$ cat src/rtl/negate_share_arbiter.sv
// negate_share_arbiter
// Round-robin arbiter in front of one shared two's-complement negator.
// Holds a single registered result; a held result can be drained and
// replaced in the same cycle, so throughput is one result per clock.
module negate_share_arbiter #(
    parameter int NREQ  = 4,
    parameter int WIDTH = 25,
    parameter int IDW   = 2
) (
    input  logic                  clk,
    input  logic                  rst_n,
    input  logic [NREQ-1:0]       req_valid,
    input  logic [NREQ*WIDTH-1:0] req_data,
    output logic [NREQ-1:0]       req_ready,
    output logic                  rsp_valid,
    input  logic                  rsp_ready,
    output logic [WIDTH-1:0]      rsp_data,
    output logic [IDW-1:0]        rsp_id,
    output logic                  rsp_ovf
);

    typedef enum logic {
        EMPTY = 1'b0,
        FULL  = 1'b1
    } state_t;

    localparam int unsigned NREQ_U = NREQ;

    state_t           state_q;
    logic             rsp_valid_q;
    logic [WIDTH-1:0] rsp_data_q;
    logic [IDW-1:0]   rsp_id_q;
    logic             rsp_ovf_q;
    logic [IDW-1:0]   rr_ptr_q;
    logic [IDW-1:0]   rr_ptr_d;

    logic             slot_free;
    logic             grant_found;
    logic [IDW-1:0]   grant_idx;
    logic [WIDTH-1:0] operand;
    logic [WIDTH-1:0] operand_neg;
    logic             operand_ovf;
    logic             accept;

    // Output slot can take a new result when empty or being drained this cycle.
    // Held in reset, no lane sees ready, so no handshake can complete.
    assign slot_free = rst_n && ((state_q == EMPTY) || rsp_ready);

    // Round-robin search: first valid lane at or above rr_ptr, wrapping to 0
    always_comb begin
        int unsigned lane;
        grant_found = 1'b0;
        grant_idx   = '0;
        lane        = 0;
        for (int unsigned k = 0; k < NREQ_U; k++) begin
            lane = (32'(rr_ptr_q) + k) % NREQ_U;
            if (!grant_found && req_valid[lane[IDW-1:0]]) begin
                grant_found = 1'b1;
                grant_idx   = lane[IDW-1:0];
            end
        end
    end

    // One-hot ready, operand mux and the combinational negator
    always_comb begin
        req_ready = '0;
        operand   = '0;
        for (int unsigned i = 0; i < NREQ_U; i++) begin
            if (IDW'(i) == grant_idx) begin
                req_ready[i] = grant_found && slot_free;
                operand      = req_data[i*WIDTH +: WIDTH];
            end
        end
        operand_neg = ~operand + WIDTH'(1);
        operand_ovf = (operand == {1'b1, {(WIDTH-1){1'b0}}});
        rr_ptr_d    = (32'(grant_idx) == NREQ_U - 1) ? '0 : grant_idx + 1'b1;
    end

    assign accept = |req_ready;

    // Result FSM: accept loads (even while draining), drain without accept empties
    always_ff @(posedge clk or negedge rst_n) begin
        if (!rst_n) begin
            state_q     <= EMPTY;
            rsp_valid_q <= 1'b0;
            rsp_data_q  <= '0;
            rsp_id_q    <= '0;
            rsp_ovf_q   <= 1'b0;
            rr_ptr_q    <= '0;
        end else if (accept) begin
            state_q     <= FULL;
            rsp_valid_q <= 1'b1;
            rsp_data_q  <= operand_neg;
            rsp_id_q    <= grant_idx;
            rsp_ovf_q   <= operand_ovf;
            rr_ptr_q    <= rr_ptr_d;
        end else if ((state_q == FULL) && rsp_ready) begin
            state_q     <= EMPTY;
            rsp_valid_q <= 1'b0;
        end
    end

    assign rsp_valid = rsp_valid_q;
    assign rsp_data  = rsp_data_q;
    assign rsp_id    = rsp_id_q;
    assign rsp_ovf   = rsp_ovf_q;

endmodule

$ cat config.mk
export PLATFORM = ihp-sg13g2
export DESIGN_NAME = negate_share_arbiter
export DESIGN_NICKNAME = d
export VERILOG_FILES = /design/src/rtl/negate_share_arbiter.sv
export SDC_FILE = /design/constraint.sdc
export NUM_CORES = 1
export LEC_CHECK = 0
export BUFFER_PORTS_ARGS = -buffer_cell sg13g2_buf_2
export CAP_MARGIN = 20
export CORE_ASPECT_RATIO = 0.8
export CORE_MARGIN = 22
export CORE_UTILIZATION = 48
export DETAILED_ROUTE_END_ITERATION = 7
export GPL_TIMING_DRIVEN = 0
export PLACE_DENSITY = 0.86
export SLEW_MARGIN = 30
export SYNTH_ARGS = -nofsm -noshare
export SYNTH_HDL_FRONTEND = slang
export SYNTH_SLANG_ARGS = --single-unit
$ cat constraint.sdc
create_clock -name clk -period 2.34 [get_ports clk]
set_input_delay 0.234 -clock clk [delete_from_list [all_inputs] [get_ports clk]]
set_output_delay 0.234 -clock clk [all_outputs]
set_load 0.02 [all_outputs]
$ cat ihp-sg13g2_excerpts/config.mk
# Some lines of ihp-sg13g2/config.mk
# The design's config.mk overrides what is set with ?=.
export DONT_USE_CELLS += \
sg13g2_lgcp_1 \
sg13g2_sighold \
sg13g2_slgcp_1 \
sg13g2_dfrbp_2
export IO_PLACER_V ?= Metal2
export IO_PLACER_H ?= Metal3
export CORE_MARGIN ?= 17.5
export PLACE_DENSITY ?= 0.65
export MIN_ROUTING_LAYER    ?= Metal2
export MAX_ROUTING_LAYER    ?= Metal5
$ cat ihp-sg13g2_excerpts/tech.lef
# Some lines of ihp-sg13g2/lef/sg13g2_tech.lef
LAYER Metal1
  TYPE ROUTING ;
  DIRECTION HORIZONTAL ;
  PITCH 0.42 ;
  WIDTH 0.16 ;
END Metal1
LAYER Metal2
  TYPE ROUTING ;
  DIRECTION VERTICAL ;
  PITCH 0.48 ;
  WIDTH 0.20 ;
END Metal2
LAYER Metal3
  TYPE ROUTING ;
  DIRECTION HORIZONTAL ;
  PITCH 0.42 ;
  WIDTH 0.20 ;
END Metal3
LAYER Metal4
  TYPE ROUTING ;
  DIRECTION VERTICAL ;
  PITCH 0.48 ;
  WIDTH 0.20 ;
END Metal4
LAYER Metal5
  TYPE ROUTING ;
  DIRECTION HORIZONTAL ;
  PITCH 0.42 ;
  WIDTH 0.20 ;
END Metal5
# Some lines of ihp-sg13g2/lef/sg13g2_stdcell.lef
SITE CoreSite
  CLASS CORE ;
  SIZE 0.48 BY 3.78 ;
END CoreSite
$ cat ihp-sg13g2_excerpts/setRC.tcl
# Some lines of ihp-sg13g2/setRC.tcl
# Resistance in kohm and capacitance in pF, per um of wire. Final timing uses extracted values instead.
set_layer_rc -layer Metal2 -resistance 2.53519E-03 -capacitance 1.69121E-04
set_layer_rc -layer Metal3 -resistance 1.54329E-03 -capacitance 1.82832E-04
set_layer_rc -layer Metal4 -resistance 6.31424E-04 -capacitance 1.66454E-04
set_layer_rc -layer Metal5 -resistance 6.84051E-04 -capacitance 8.57431E-05
set_wire_rc -signal -resistance 2.07259E-03 -capacitance 1.73072E-04
set_wire_rc -clock -resistance 2.48603E-03 -capacitance 1.44812E-04
$ cat ihp-sg13g2_excerpts/cells.lib
/* An excerpt, not the whole library; the values are those that the flow read. Cells: for some kinds
   of gate, the type with the most instances after synthesis (run 1). It also covers part of the
   worst setup path after synthesis (run 1). Some of that path's arcs have their delay table, in
   full. Further tables are examples, with their first few index points only. Other cells,
   attributes and tables are omitted. */
/* ihp-sg13g2/lib/sg13g2_stdcell_typ_1p20V_25C.lib */
library (sg13g2_stdcell_typ_1p20V_25C) {
  delay_model : table_lookup;
  capacitive_load_unit (1,pf);
  leakage_power_unit : "1pW";
  time_unit : "1ns";
  voltage_unit : "1V";
  input_threshold_pct_fall : 50;
  input_threshold_pct_rise : 50;
  nom_temperature : 25;
  nom_voltage : 1.2;
  output_threshold_pct_fall : 50;
  output_threshold_pct_rise : 50;
  slew_lower_threshold_pct_fall : 20;
  slew_lower_threshold_pct_rise : 20;
  slew_upper_threshold_pct_fall : 80;
  slew_upper_threshold_pct_rise : 80;
  operating_conditions (sg13g2_stdcell_typ_1p20V_25C) {
    process : 1;
    temperature : 25;
    voltage : 1.2;
  }
  power_lut_template (POWER_7x7ds1) {
    variable_1 : input_transition_time;
    variable_2 : total_output_net_capacitance;
  }
  lu_table_template (TIMING_DELAY_7x7ds1) {
    variable_1 : input_net_transition;
    variable_2 : total_output_net_capacitance;
  }
  power_lut_template (passive_POWER_7x1ds1) {
    variable_1 : input_transition_time;
  }
  cell (sg13g2_buf_16) {
    area : 45.36;
    pin (X) {
      direction : "output";
      function : "A";
      timing () {
        related_pin : "A";
        timing_sense : positive_unate;
        timing_type : combinational;
        cell_rise (TIMING_DELAY_7x7ds1) {
          index_1 ("0.0186, 0.0966, 0.174, 0.3294, 0.6408, 1.263, 2.5074");
          index_2 ("0.001, 0.3744, 0.624, 1.0368, 1.728, 2.88, 4.8");
          values ( \
            "0.0559696, 0.129942, 0.174003, 0.246122, 0.366899, 0.567565, 0.901839", \
            "0.09361, 0.168776, 0.212744, 0.284899, 0.405533, 0.606663, 0.940961", \
            "0.118026, 0.195208, 0.238981, 0.311206, 0.431669, 0.632459, 0.966917", \
            "0.153532, 0.234971, 0.278392, 0.350112, 0.470125, 0.670778, 1.00496", \
            "0.20233, 0.294003, 0.336776, 0.408536, 0.527923, 0.72739, 1.06152", \
            "0.267844, 0.375442, 0.419163, 0.490642, 0.60992, 0.808407, 1.14129", \
            "0.357741, 0.487835, 0.534002, 0.609052, 0.728364, 0.926306, 1.25873" \
          );
        }
      }
    }
    pin (A) {
      direction : "input";
      capacitance : 0.0170499;
      rise_capacitance : 0.0173358;
      fall_capacitance : 0.016764;
    }
  }
  cell (sg13g2_dfrbpq_1) {
    area : 48.9888;
    cell_leakage_power : 510.516;
    pin (Q) {
      direction : "output";
      function : "IQ";
    }
    pin (CLK) {
      direction : "input";
      capacitance : 0.00276968;
      rise_capacitance : 0.00296935;
      fall_capacitance : 0.00253673;
      internal_power () {
        rise_power (passive_POWER_7x1ds1) {
          index_1 ("0.0186, 0.0966, 0.174");
          values ( \
            "0.0110468, 0.0106605, 0.0106869" \
          );
        }
      }
    }
    pin (D) {
      direction : "input";
      capacitance : 0.00141962;
      rise_capacitance : 0.00140953;
      fall_capacitance : 0.00142972;
    }
    pin (RESET_B) {
      direction : "input";
      capacitance : 0.00508666;
      rise_capacitance : 0.00509659;
      fall_capacitance : 0.00507838;
    }
    ff (IQ,IQN) {
      clear : "RESET_B'";
      clocked_on : "CLK";
      next_state : "D";
    }
  }
  cell (sg13g2_mux2_1) {
    area : 18.144;
    pin (X) {
      direction : "output";
      function : "(!S*A0)+(S*A1)";
      timing () {
        related_pin : "A1";
        timing_sense : positive_unate;
        timing_type : combinational;
        cell_rise (TIMING_DELAY_7x7ds1) {
          index_1 ("0.0186, 0.0966, 0.174, 0.3294, 0.6408, 1.263, 2.5074");
          index_2 ("0.001, 0.0234, 0.039, 0.0648, 0.108, 0.18, 0.3");
          values ( \
            "0.0739772, 0.147182, 0.190821, 0.262339, 0.381917, 0.58114, 0.91278", \
            "0.10688, 0.181721, 0.225516, 0.297168, 0.416751, 0.61599, 0.948034", \
            "0.128941, 0.206308, 0.25024, 0.32202, 0.441679, 0.640791, 0.972701", \
            "0.160148, 0.242939, 0.28699, 0.358847, 0.478802, 0.678058, 1.00997", \
            "0.203497, 0.297555, 0.341776, 0.413615, 0.533619, 0.732956, 1.0646", \
            "0.258935, 0.371554, 0.417337, 0.490087, 0.608886, 0.808814, 1.13903", \
            "0.327581, 0.465905, 0.518083, 0.59248, 0.712915, 0.912528, 1.24421" \
          );
        }
      }
    }
    pin (A0) {
      direction : "input";
      capacitance : 0.00278055;
      rise_capacitance : 0.00282301;
      fall_capacitance : 0.00273808;
    }
    pin (A1) {
      direction : "input";
      capacitance : 0.00288461;
      rise_capacitance : 0.0029269;
      fall_capacitance : 0.00284232;
    }
    pin (S) {
      direction : "input";
      capacitance : 0.00505031;
      rise_capacitance : 0.00509659;
      fall_capacitance : 0.00500403;
    }
  }
  cell (sg13g2_mux4_1) {
    area : 38.1024;
    cell_leakage_power : 464.975;
    pin (X) {
      direction : "output";
      function : "(A0*(!S0*!S1))+(A1*(S0*!S1))+(A2*(!S0*S1))+(A3*(S0*S1))";
      internal_power () {
        related_pin : "S1";
        rise_power (POWER_7x7ds1) {
          index_1 ("0.0186, 0.0966, 0.174");
          index_2 ("0.001, 0.0234");
          values ( \
            "0.00743647, 0.00773567", \
            "0.00772987, 0.00809227", \
            "0.00800182, 0.00827592" \
          );
        }
      }
    }
    pin (A0) {
      direction : "input";
      capacitance : 0.0027824;
      rise_capacitance : 0.00282588;
      fall_capacitance : 0.00273892;
    }
    pin (A1) {
      direction : "input";
      capacitance : 0.00275974;
      rise_capacitance : 0.00280055;
      fall_capacitance : 0.00271894;
    }
    pin (A2) {
      direction : "input";
      capacitance : 0.00278105;
      rise_capacitance : 0.0028228;
      fall_capacitance : 0.0027393;
    }
    pin (A3) {
      direction : "input";
      capacitance : 0.00284281;
      rise_capacitance : 0.00288339;
      fall_capacitance : 0.00280222;
    }
    pin (S0) {
      direction : "input";
      capacitance : 0.00824878;
      rise_capacitance : 0.00983066;
      fall_capacitance : 0.0066669;
    }
    pin (S1) {
      direction : "input";
      capacitance : 0.00501805;
      rise_capacitance : 0.0050733;
      fall_capacitance : 0.0049628;
    }
  }
  cell (sg13g2_nand2_1) {
    area : 7.2576;
    cell_leakage_power : 81.2456;
    pin (Y) {
      direction : "output";
      function : "!(A*B)";
    }
    pin (A) {
      direction : "input";
      capacitance : 0.00288593;
      rise_capacitance : 0.00292764;
      fall_capacitance : 0.00284422;
    }
    pin (B) {
      direction : "input";
      capacitance : 0.00297812;
      rise_capacitance : 0.00309603;
      fall_capacitance : 0.0028602;
    }
  }
  cell (sg13g2_o21ai_1) {
    area : 9.072;
    cell_leakage_power : 126.64;
    pin (Y) {
      direction : "output";
      function : "!((A1+A2)*B1)";
    }
    pin (A1) {
      direction : "input";
      capacitance : 0.00337155;
      rise_capacitance : 0.00346418;
      fall_capacitance : 0.00327892;
    }
    pin (A2) {
      direction : "input";
      capacitance : 0.0033406;
      rise_capacitance : 0.00352754;
      fall_capacitance : 0.00315366;
    }
    pin (B1) {
      direction : "input";
      capacitance : 0.00320963;
      rise_capacitance : 0.00329962;
      fall_capacitance : 0.00311964;
    }
  }
  cell (sg13g2_or4_1) {
    area : 14.5152;
    pin (X) {
      direction : "output";
      function : "(A+B+C+D)";
      timing () {
        related_pin : "B";
        timing_sense : positive_unate;
        timing_type : combinational;
        cell_fall (TIMING_DELAY_7x7ds1) {
          index_1 ("0.0186, 0.0966, 0.174, 0.3294, 0.6408, 1.263, 2.5074");
          index_2 ("0.001, 0.0234, 0.039, 0.0648, 0.108, 0.18, 0.3");
          values ( \
            "0.181325, 0.268258, 0.309495, 0.371542, 0.469797, 0.630878, 0.897487", \
            "0.207851, 0.294941, 0.336359, 0.39829, 0.496781, 0.65741, 0.924235", \
            "0.227657, 0.315357, 0.35701, 0.419156, 0.517663, 0.678368, 0.945088", \
            "0.258387, 0.349032, 0.391333, 0.45422, 0.553224, 0.714335, 0.981001", \
            "0.302247, 0.398725, 0.442148, 0.507058, 0.606433, 0.768389, 1.03559", \
            "0.357029, 0.466293, 0.512459, 0.57855, 0.680087, 0.842298, 1.10993", \
            "0.432133, 0.563084, 0.615348, 0.686853, 0.790873, 0.955316, 1.22272" \
          );
        }
      }
    }
    pin (A) {
      direction : "input";
      capacitance : 0.00258785;
      rise_capacitance : 0.00260102;
      fall_capacitance : 0.00257468;
    }
    pin (B) {
      direction : "input";
      capacitance : 0.00249715;
      rise_capacitance : 0.00253225;
      fall_capacitance : 0.00246206;
    }
    pin (C) {
      direction : "input";
      capacitance : 0.00246439;
      rise_capacitance : 0.00251537;
      fall_capacitance : 0.00241342;
    }
    pin (D) {
      direction : "input";
      capacitance : 0.00238229;
      rise_capacitance : 0.00248657;
      fall_capacitance : 0.00227801;
    }
  }
}
======== Yosys cells after proc, flatten, opt, wreduce, memory -nomap -nowiden ========
Index checks and enable logic that the tools add are counted.
storage, ports and cells
  word-level logic and storage cells ...... 61
  bits in registers ....................... 31
cells by class
  mux-type cells .......................... 27
  equality and inequality tests ........... 5
  order comparisons ....................... 4
  reduce and logical (&&, ||, !) cells .... 13
  add/sub/neg operators ................... 5
  bitwise logic cells ..................... 2
operator list
  kind                                                        count
  2-to-1 mux 25 bit                                           4
  adder 25 x 1 -> 25 bit, second input constant               1
  == test 25 bit, second input constant                       1
  inverter 25 bit                                             1
  2-to-1 mux 1 bit                                            14
  less-than comparator 2 x 3 -> 1 bit, second input constant  4
  2-to-1 mux 2 bit                                            5
  binary-select mux 1 bit (select 2 bit)                      4
  logical AND 1 bit                                           6
  adder 2 x 1 -> 2 bit, second input constant                 2
  adder 2 bit, second input constant                          2
  == test 2 bit, first input constant                         2
  OR reduction 4 bit                                          1
  zero test 1 bit                                             3
  == test 1 x 2 -> 1 bit, first input constant                1
  == test 2 bit, second input constant                        1
  zero test 2 bit                                             1
  nonzero test 2 bit                                          1
  logical OR 1 bit                                            1
  inverter 1 bit                                              1

======== Longest topological paths before layout ========
Gate-level depths: netlist (run 1).
  depth in word-level cells ............... 19
  depth in mapped cells ................... 14
  mapped depth without buffers ............ 9

======== Least setup slack after synthesis (run 1) ========
No wires, ideal clock.
  path type ............................... register to register
  start ................................... reg rr_ptr_q[1]
  end ..................................... reg rsp_data_q[23] (netlist: rsp_data[23])
  cell stages (with the launch flop) ...... 12
  slack ................................... 0.405 ns
  setup time .............................. 0.118 ns
  arrival time ............................ 1.817 ns
  cells stage by stage .................... dfrbpq_1 mux2_1 a221oi_1 buf_4 buf_16 mux4_1 or4_1 or3_1 buf_4 nor4_2 xnor2_1 mux2_1
between the ends
  cells in the longest elaborated chain, start to end .. 19
  elaborated cells on any way between the ends .. 41
  classes of those cells .................. add/sub (4); eq/ne (3); mux (24); bitwise (1); reduce/logical (9)
ends and longest elaborated chain
  what                                                           RTL line  source
  from (decl)                                                    34        logic [IDW-1:0] rr_ptr_q;
  from (signal assigned)                                         96        rr_ptr_q <= rr_ptr_d;
  branches (longest 19 deep; another with adder 2 x 1 -> 2 bit)  -
  to (signal assigned)                                           93        rsp_data_q <= operand_neg;
  to (decl)                                                      31        logic [WIDTH-1:0] rsp_data_q;
Several ways; the timed one is not identified. The select of a mux whose other input is x is not followed.
A chain may end at the register's enable or synchronous reset.

======== Worst setup path after layout (run 1) ========
  start ................................... reg rr_ptr_q[1]
  end ..................................... reg rsp_data_q[13] (netlist: rsp_data[13])
Same word-level chain as after synthesis.

======== Use of the excerpt's cells after synthesis (run 1) ========
cells by type
  cell type         count  area (sq um)
  dfrbpq_1          31     1,518.7
  o21ai_1           28     254.0
  mux4_1            25     952.6
  nand2_1           25     181.4
  mux2_1            4      72.6
  buf_16            2      90.7
  or4_1             1      14.5
  other types (24)  98     1,161.2
  all cells         214    4,245.7

======== Worst setup path after synthesis (run 1), arc by arc ========
No wires, ideal clock.
launch
  path type ............................... register to register
  launch clock arrival .................... 0.0000 ns
arc by arc
  cell type  arc     transitions  input transition (ns)  fanout  output load (pF)  arc delay (ns)
  dfrbpq_1   CLK->Q  rise->rise   0.0000                 6       0.0188            0.1990
  mux2_1     S->X    rise->fall   0.0854                 1       0.0029            0.1729
  a221oi_1   B1->Y   fall->rise   0.0346                 1       0.0039            0.1266
  buf_4      A->X    rise->rise   0.1184                 2       0.0272            0.1428
  buf_16     A->X    rise->rise   0.0477                 10      0.0877            0.0873
  mux4_1     S0->X   rise->fall   0.0367                 4       0.0136            0.2497
  or4_1      B->X    fall->fall   0.0710                 2       0.0084            0.2280
  or3_1      A->X    fall->fall   0.0594                 1       0.0036            0.1556
  buf_4      A->X    fall->fall   0.0374                 9       0.0491            0.1050
  nor4_2     B->Y    fall->rise   0.0518                 1       0.0051            0.1419
  xnor2_1    B->Y    rise->rise   0.1144                 1       0.0029            0.1111
  mux2_1     A1->X   rise->rise   0.0702                 1       0.0014            0.0971
end of the path
  arrival time ............................ 1.8170 ns
  data required time ...................... 2.2217 ns
  slack ................................... 0.4047 ns

==> flow_metrics.env, run 1 <==
export IMPL_clock_root_buffer="buf_4"
export IMPL_cpMaxStageDelayCell="mux4_1"
export IMPL_grt_remaining_overflow=0
export IMPL_path_max_fanout=5
export IMPL_fin_crit_sh_pct=99.53
export IMPL_setup_worst_path_start_class="register"
export IMPL_max_cap_viol_count=0
export IMPL_grt_use_total_pct=8.968
export IMPL_cp_data_required_time_ns=2.43
export IMPL_dieHeight_um=128.1
export IMPL_reg2reg_setup_slack_ns=0.01
export IMPL_postRouteWirelength_mm=13.32
export IMPL_grt_util_metal3_pct=13.37
export IMPL_crit_buf_inv=7
export IMPL_power_density_mw_per_mm2=396.6
export IMPL_maxSlewHeadroom_pct=89.10
export IMPL_setup_viol=0
export IMPL_globalRoute_busiestLayer="Metal2"
export IMPL_r2r_start="rr_ptr_q[1]$_DFFE_PN0P_"
export IMPL_worstSetupEndpointType="register"
export IMPL_vias_in_the_first_global_route=2400
export IMPL_r2r_cells=16
export IMPL_tap_count=0
export IMPL_synthesized_area_per_cell_um2=19.84
export IMPL_syn_nets=321
export IMPL_drv_fanout=0
export IMPL_final_cell_count_no_fill=422
export IMPL_finalClockSkew_ns=0.003914
export IMPL_endpoint_arrival_time_on_the_critical_path_ns=2.42
export IMPL_tritoncts="built"
export IMPL_hold_path_endpoint="rsp_valid$_DFFE_PN0P_"
export IMPL_synth_lib_cells_used_distinct=31
export IMPL_place_area_mm2=0.005645
export IMPL_finish_instance_area_mm2=0.006280
export IMPL_clock_latency_ns=0.22
export IMPL_clock_path_buffers=2
export IMPL_finish_net_count=530
export IMPL_holdCritPathClass="in -> reg"
export IMPL_layout_drive_gt1_share_pct=44.31
export IMPL_ys_seq_area_share_pct=35.77
export IMPL_use_metal4_pct=0
export IMPL_timing_critical_path_from="rr_ptr_q[1]$_DFFE_PN0P_"
export IMPL_clk_transition_reported_paths_ns=0.04
export IMPL_achievable_frequency_mhz=429.4
export IMPL_cpMostUsedCell="buf_16"
export IMPL_grt_start_max_net_pins=9
export IMPL_yosys_warnings=1
export IMPL_worst_hold_margin_ns=0.2177
export IMPL_number_of_antenna_violating_nets_in_the_routed_design=0
export IMPL_width_of_the_die_um=149.2
export IMPL_timing_setup_critical_path_class="reg -> reg"
export IMPL_finalSetupTns_ns=0
export IMPL_place_detailed_instances=372
export IMPL_unrepaired_setup_endpoints_after_global_routing="yes"
export IMPL_cts_sinks=31
export IMPL_cts_htree_levels=3
export IMPL_first_iter_violations=109
export IMPL_minimum_clock_period_ns=2.329
export IMPL_yosys_register_bits=31
export IMPL_flow_area_growth_from_synthesis_pct=47.91
export IMPL_fp_dieArea_mm2=0.01911
export IMPL_tritoncts_buffer_count=9
export IMPL_slew_viol_final=0
export IMPL_detailed_route_vias_per_instance=6.002
export IMPL_core_area_mm2=0.008702
export IMPL_global_route_usage_metal2_pct=23.90
export IMPL_detail_route_wl_per_cell_um=31.57
export IMPL_synth_largest_type_area_fraction_pct=35.77
export IMPL_timing_hold_violations_final=0
export IMPL_tightestPinTransition_ns=0.2732
export IMPL_drc=0
export IMPL_drt_pre_antenna_iters=4
export IMPL_standby_leakage_power_nw=199.0
export IMPL_result_of_the_run="finished, final reports clean"
export IMPL_yosys_area_top_type="dfrbpq_1"
export IMPL_route_vias_total=2533
export IMPL_detailedPlacementHpwl_mm=10.66
export IMPL_num_antenna_cells=0
export IMPL_design_portCount=140
export IMPL_cells_on_worst_hold_path=3
export IMPL_grt_antenna_before_repair=0
export IMPL_critical_path_top_delay_family="buffers and inverters"
export IMPL_grt_first_pass_wirelength_mm=18.16
export IMPL_ir_worst_vdd_mv=5.466
export IMPL_row_count=22
export IMPL_startpoint_of_the_lowest_slack_hold_path="rsp_ready"
export IMPL_synthesis_instances=214
export IMPL_place_worst_setup_slack_ns=-0.8253
export IMPL_critPathMaxStageDelay_ns=0.29
export IMPL_critical_path_reg2reg_endpoint="rsp_data[13]$_DFFE_PN0P_"
export IMPL_gp_congestion=0.6180
export IMPL_post_cts_hold_buffer_count=0
export IMPL_yosys_most_used_dff="dfrbpq_1"
export IMPL_numPortBuffers=139
export IMPL_setup_ws_ns=0.01108
export IMPL_crit_chain="buf_1 -> nand2b_1 -> a21oi_1 -> a221oi_1 -> buf_4 -> buf_16 -> buf_1 -> mux4_1 -> nor4_2 -> nand3_1 -> buf_8 -> buf_16 -> buf_16 -> nor4_2 -> xor2_1 -> o21ai_1"
export IMPL_post_synth_instance_area_mm2=0.004246
export IMPL_initial_core_util_pct=48.79
export IMPL_yosys_top_cells_area="dfrbpq_1 (36%), mux4_1 (22%), o21ai_1 (6.0%), xor2_1 (4.4%), nand2_1 (4.3%)"
[layer usage]
metal,part of all wire (%),wire length (um),vias to the layer above
Metal2,54,7136,1189
Metal5,0,0,-
Metal3,42,5616,90
Metal1,-,-,1254
Metal4,4.3,572,0
[area by class of cell]
cell class                      count  area (um^2)
Buffer                             15        286.7
Clock buffer                        9        130.6
Clock inverter                      1        5.443
Fill cell                         414         2422
Inverter                           11        59.88
Multi-Input combinational cell    157         2426
Sequential cell                    31         1520
Timing Repair Buffer              198         1851
[worst register-to-register path, stage delays in order (launching register included)]
cell and delay (ns):
dfrbpq_2 0.22, buf_1 0.09, nand2b_1 0.07, a21oi_1 0.08
a221oi_1 0.13, buf_4 0.16, buf_16 0.07, buf_1 0.09
mux4_1 0.29, nor4_2 0.16, nand3_1 0.17, buf_8 0.12
buf_16 0.07, buf_16 0.07, nor4_2 0.16, xor2_1 0.16
o21ai_1 0.08
[repair_timing]
item / 4_1_cts / 5_1_grt
pin swaps: 3 / 13
setup endpoints to repair: 25 / 19
resized for setup: 19 / 11
setup buffers: 4 / 37
endpoints found under the hold margin: 0 / 0
[stage by stage]
step                      total power [mW]  util, %
final                                2.491    72.16
after global routing                 2.605    72.16
after CTS                            2.376    67.76
after detailed placement             2.075    64.87
after global placement               2.016    63.28
after floorplan                      1.734        -
[cells in the mapped netlist, types with 3 or more instances]
master and number:
inv_1 11, dfrbpq_1 31, nor3_1 4, nand2_1 25, buf_4 5, mux4_1 25, and2_1 3, a21oi_1 5
mux2_1 4, xor2_1 13, xnor2_1 7, nor3_2 7, nor4_2 6, buf_1 5, nor2_1 4, nand2b_1 9
o21ai_1 28, nor4_1 3
[cells in the final DEF, fill, tap and decap left out, types with 3 or more instances in the layout]
cell type	Yosys	final
buf_2	1	145
nor3_1	4	4
mux4_1	25	25
nand2_1	25	24
xor2_1	13	13
o21ai_1	28	28
buf_4	5	16
nand2b_1	9	9
nor2_1	4	4
xnor2_1	7	7
a21oi_1	5	5
nor4_2	6	7
nor3_2	7	7
inv_1	11	12
dfrbpq_1	31	30
and2_1	3	3
buf_16	2	6
buf_1	5	52
buf_8	2	3
mux2_1	4	4
[cells by family after synthesis]
group / Yosys count / share of synthesized area, %
AO/OA/AOI/OAI: 37 / 8.333
XOR/XNOR: 20 / 6.838
buffers and inverters: 26 / 7.436
flip-flops: 31 / 35.77
multiplexers: 29 / 24.15
AND/OR/NAND/NOR: 71 / 17.48
[state kept, by name (all words and copies together), names as in the netlist]
| signal | flops |
|---|---|
| rr_ptr_q | 2 |
| rsp_id | 2 |
| rsp_data | 25 |
| rsp_valid | 1 |
| rsp_ovf | 1 |
[report_power, final]
| part | switching, mW | internal [mW] |
|---|---|---|
| logic | 0.566 | 0.660 |
| clock network | 0.124 | 0.142 |
| registers | 0.0574 | 0.942 |
| total | 0.747 | 1.74 |
[worst max path at each step]
stage	to	depth (start not counted)
floorplan	rsp_data[23]$_DFFE_PN0P_	11
global placement	rsp_data[13]$_DFFE_PN0P_	13
detailed placement	rsp_data[13]$_DFFE_PN0P_	17
CTS	req_ready[0]	12
global route	rsp_data[13]$_DFFE_PN0P_	16
finish	rsp_data[13]$_DFFE_PN0P_	16
Power figures use the tool's default switching activity.
==> run 2: changes to the inputs <==
==> constraint.sdc (replaced) <==
create_clock -name clk -period 2.34 [get_ports clk]
set_input_delay 0.234 -clock clk [delete_from_list [all_inputs] [get_ports clk]]
set_output_delay 0.234 -clock clk [all_outputs]
set_load 0.1 [all_outputs]
==> run 2 against run 1 <==
Net effect: first-iteration DRC count unchanged; total power increased by 20%; worst setup slack got worse by 0.0089 ns; clock power about the same; combinational power increased by 39%; die area unchanged; critical path depth unchanged; wire length increased by 0.32%; maximum frequency decreased by 0.38%; clock-buffer cell count unchanged; clock skew increased by 0.00071 ns; critical path type unchanged; largest power group unchanged.
==> flow_metrics.env, run 2 (same netlist as run 1, synthesis figures left out) <==
export IMPL_tritoncts_buffer_count=9
export IMPL_power_density_mw_per_mm2=472.2
export IMPL_fin_crit_sh_pct=99.91
export IMPL_grt_remaining_overflow=0
export IMPL_route_metal3_wl_mm=5.597
export IMPL_achievable_frequency_mhz=427.7
export IMPL_layout_cells_most_common="buf_2"
export IMPL_dieHeight_um=128.1
export IMPL_postRouteWirelength_mm=13.37
export IMPL_clock_latency_ns=0.22
export IMPL_drc=0
export IMPL_clockPowerShare_pct=9.0
export IMPL_standby_leakage_power_nw=199.0
export IMPL_cts_htree_levels=3
export IMPL_max_ffs_per_register=25
export IMPL_numPortBuffers=139
export IMPL_power_share_combinational_pct=57.4
export IMPL_fp_dieArea_mm2=0.01911
export IMPL_layout_core_utilization_pct=72.46
export IMPL_place_detailed_instances=372
export IMPL_width_of_the_die_um=149.2
export IMPL_result_of_the_run="finished, final reports clean"
export IMPL_row_count=22
export IMPL_tap_count=0
export IMPL_finish_instance_area_mm2=0.006305
export IMPL_core_area_mm2=0.008702
export IMPL_initial_core_util_pct=48.79
export IMPL_route_vias_total=2534
export IMPL_holdCritPathClass="in -> reg"
export IMPL_place_area_mm2=0.005645
export IMPL_switching_power_mw=1.225
export IMPL_final_cell_count_no_fill=422
export IMPL_metal2_length_mm=7.292
export IMPL_clk_transition_reported_paths_ns=0.04
export IMPL_path_max_fanout=5
export IMPL_first_iter_violations=109
export IMPL_ir_worst_vdd_mv=5.805
export IMPL_clock_path_buffers=2
export IMPL_metal4RoutedLength_um=476
export IMPL_setup_viol=0
export IMPL_vias_in_the_first_global_route=2393
export IMPL_unrepaired_setup_endpoints_after_global_routing="yes"
export IMPL_grt_start_max_net_pins=9
export IMPL_timing_hold_violations_final=0
export IMPL_gp_congestion=0.6180
export IMPL_layout_area_seq_mm2=0.001520
export IMPL_timing_setup_critical_path_class="reg -> reg"
export IMPL_drt_pre_antenna_iters=4
export IMPL_grt_antenna_before_repair=0
export IMPL_num_fill_cells=409
export IMPL_num_antenna_cells=0
export IMPL_detailedPlacementHpwl_mm=10.66
export IMPL_layout_common_cells="buf_2 (141), buf_1 (52), dfrbpq_1 (30)"
export IMPL_cts_sinks=31
export IMPL_tritoncts="built"
export IMPL_finalClockSkew_ns=0.004623
export IMPL_endpoint_arrival_time_on_the_critical_path_ns=2.43
export IMPL_layout_drive_gt1_share_pct=44.55
export IMPL_slew_viol_final=0
export IMPL_detail_route_wl_per_cell_um=31.67
export IMPL_clock_root_buffer="buf_4"
export IMPL_power_frac_seq_pct=33.6
export IMPL_finalSetupTns_ns=0
export IMPL_cp_data_required_time_ns=2.43
export IMPL_maxSlewHeadroom_pct=89.13
export IMPL_drv_fanout=0
export IMPL_flow_area_growth_from_synthesis_pct=48.50
export IMPL_finish_net_count=530
export IMPL_worst_hold_margin_ns=0.2151
export IMPL_detailed_route_vias_per_instance=6.005
export IMPL_worstSetupEndpointType="register"
export IMPL_number_of_antenna_violating_nets_in_the_routed_design=0
export IMPL_tightestPinTransition_ns=0.2726
export IMPL_area_taken_by_multi_input_logic_gates_mm2=0.002429
export IMPL_grt_first_pass_wirelength_mm=18.14
export IMPL_power_switching_share_pct=41.13
export IMPL_internal_power_mw=1.752
export IMPL_grt_use_total_pct=8.962
export IMPL_minimum_clock_period_ns=2.338
export IMPL_setup_worst_path_start_class="register"
export IMPL_design_portCount=140
export IMPL_max_cap_viol_count=0
run 2: power groups by stage:
stage	Sequential (mW)	Clock [mW]	Combinational, mW
finish	1.00	0.267	1.71
global route	1.01	0.296	1.78
CTS	1.00	0.273	1.59
detailed placement	1.01	0	1.55
global placement	0.999	0	1.50
floorplan	1.54	0	0.672
run 2: layout make-up:
cell class,count,share of cell area (%)
multi-input combinational,157,38.53
timing repair buffer,198,29.70
sequential,31,24.12
buffer,15,4.547
clock buffer,9,2.072
inverter,11,0.9496
clock inverter,1,0.08633
run 2: metrics by stage:
stage                     setup slack, ns  total power [mW]
after floorplan                    0.1834             2.211
after global placement             0.1884             2.495
after detailed placement          -0.8253             2.554
after CTS                        0.005677             2.860
after global routing              -0.1510             3.089
final                            0.002157             2.977
run 2: repair_timing:
action | 4_1_cts | 5_1_grt
gates resized for setup | 25 | 10
endpoints found under the hold margin | 0 | 0
setup endpoints to repair | 25 | 19
pin swaps | 3 | 13
hold buffers | 0 | 0
setup buffers | 4 | 37
run 2: path summary, 6_finish.rpt:
| check | to | cells past startpoint | slack, ns | startpoint |
|---|---|---|---|---|
| max | rsp_data[13]$_DFFE_PN0P_ | 16 | 0.002 | rr_ptr_q[1]$_DFFE_PN0P_ |
| min | rsp_valid$_DFFE_PN0P_ | 3 | 0.22 | rsp_ready |
| max reg2reg | rsp_data[13]$_DFFE_PN0P_ | 16 | 0.002 | rr_ptr_q[1]$_DFFE_PN0P_ |
| min reg2reg | rsp_data[15]$_DFFE_PN0P_ | 2 | 0.28 | rsp_data[15]$_DFFE_PN0P_ |
| max in group asynchronous | rsp_data[3]$_DFFE_PN0P_ | 3 | 1.73 | rst_n |
| min in group asynchronous | rsp_id[0]$_DFFE_PN0P_ | 1 | 0.25 | rst_n |
run 2: worst max-delay path, stage by stage (launching register included):
cell and delay [ns]:
dfrbpq_2 0.22, buf_1 0.09, nand2b_1 0.07, a21oi_1 0.08, a221oi_1 0.13, buf_4 0.16, buf_16 0.07, buf_1 0.09
mux4_1 0.29, nor4_2 0.16, nand3_1 0.17, buf_8 0.12, buf_16 0.07, buf_16 0.07, nor4_2 0.16, xor2_1 0.16
o21ai_1 0.08
run 2: layer usage:
layer | share of wire (%) | global-route usage, %
Metal4 | 3.6 | 0
Metal5 | 0 | 0
Metal2 | 55 | 23.93
Metal3 | 42 | 13.33
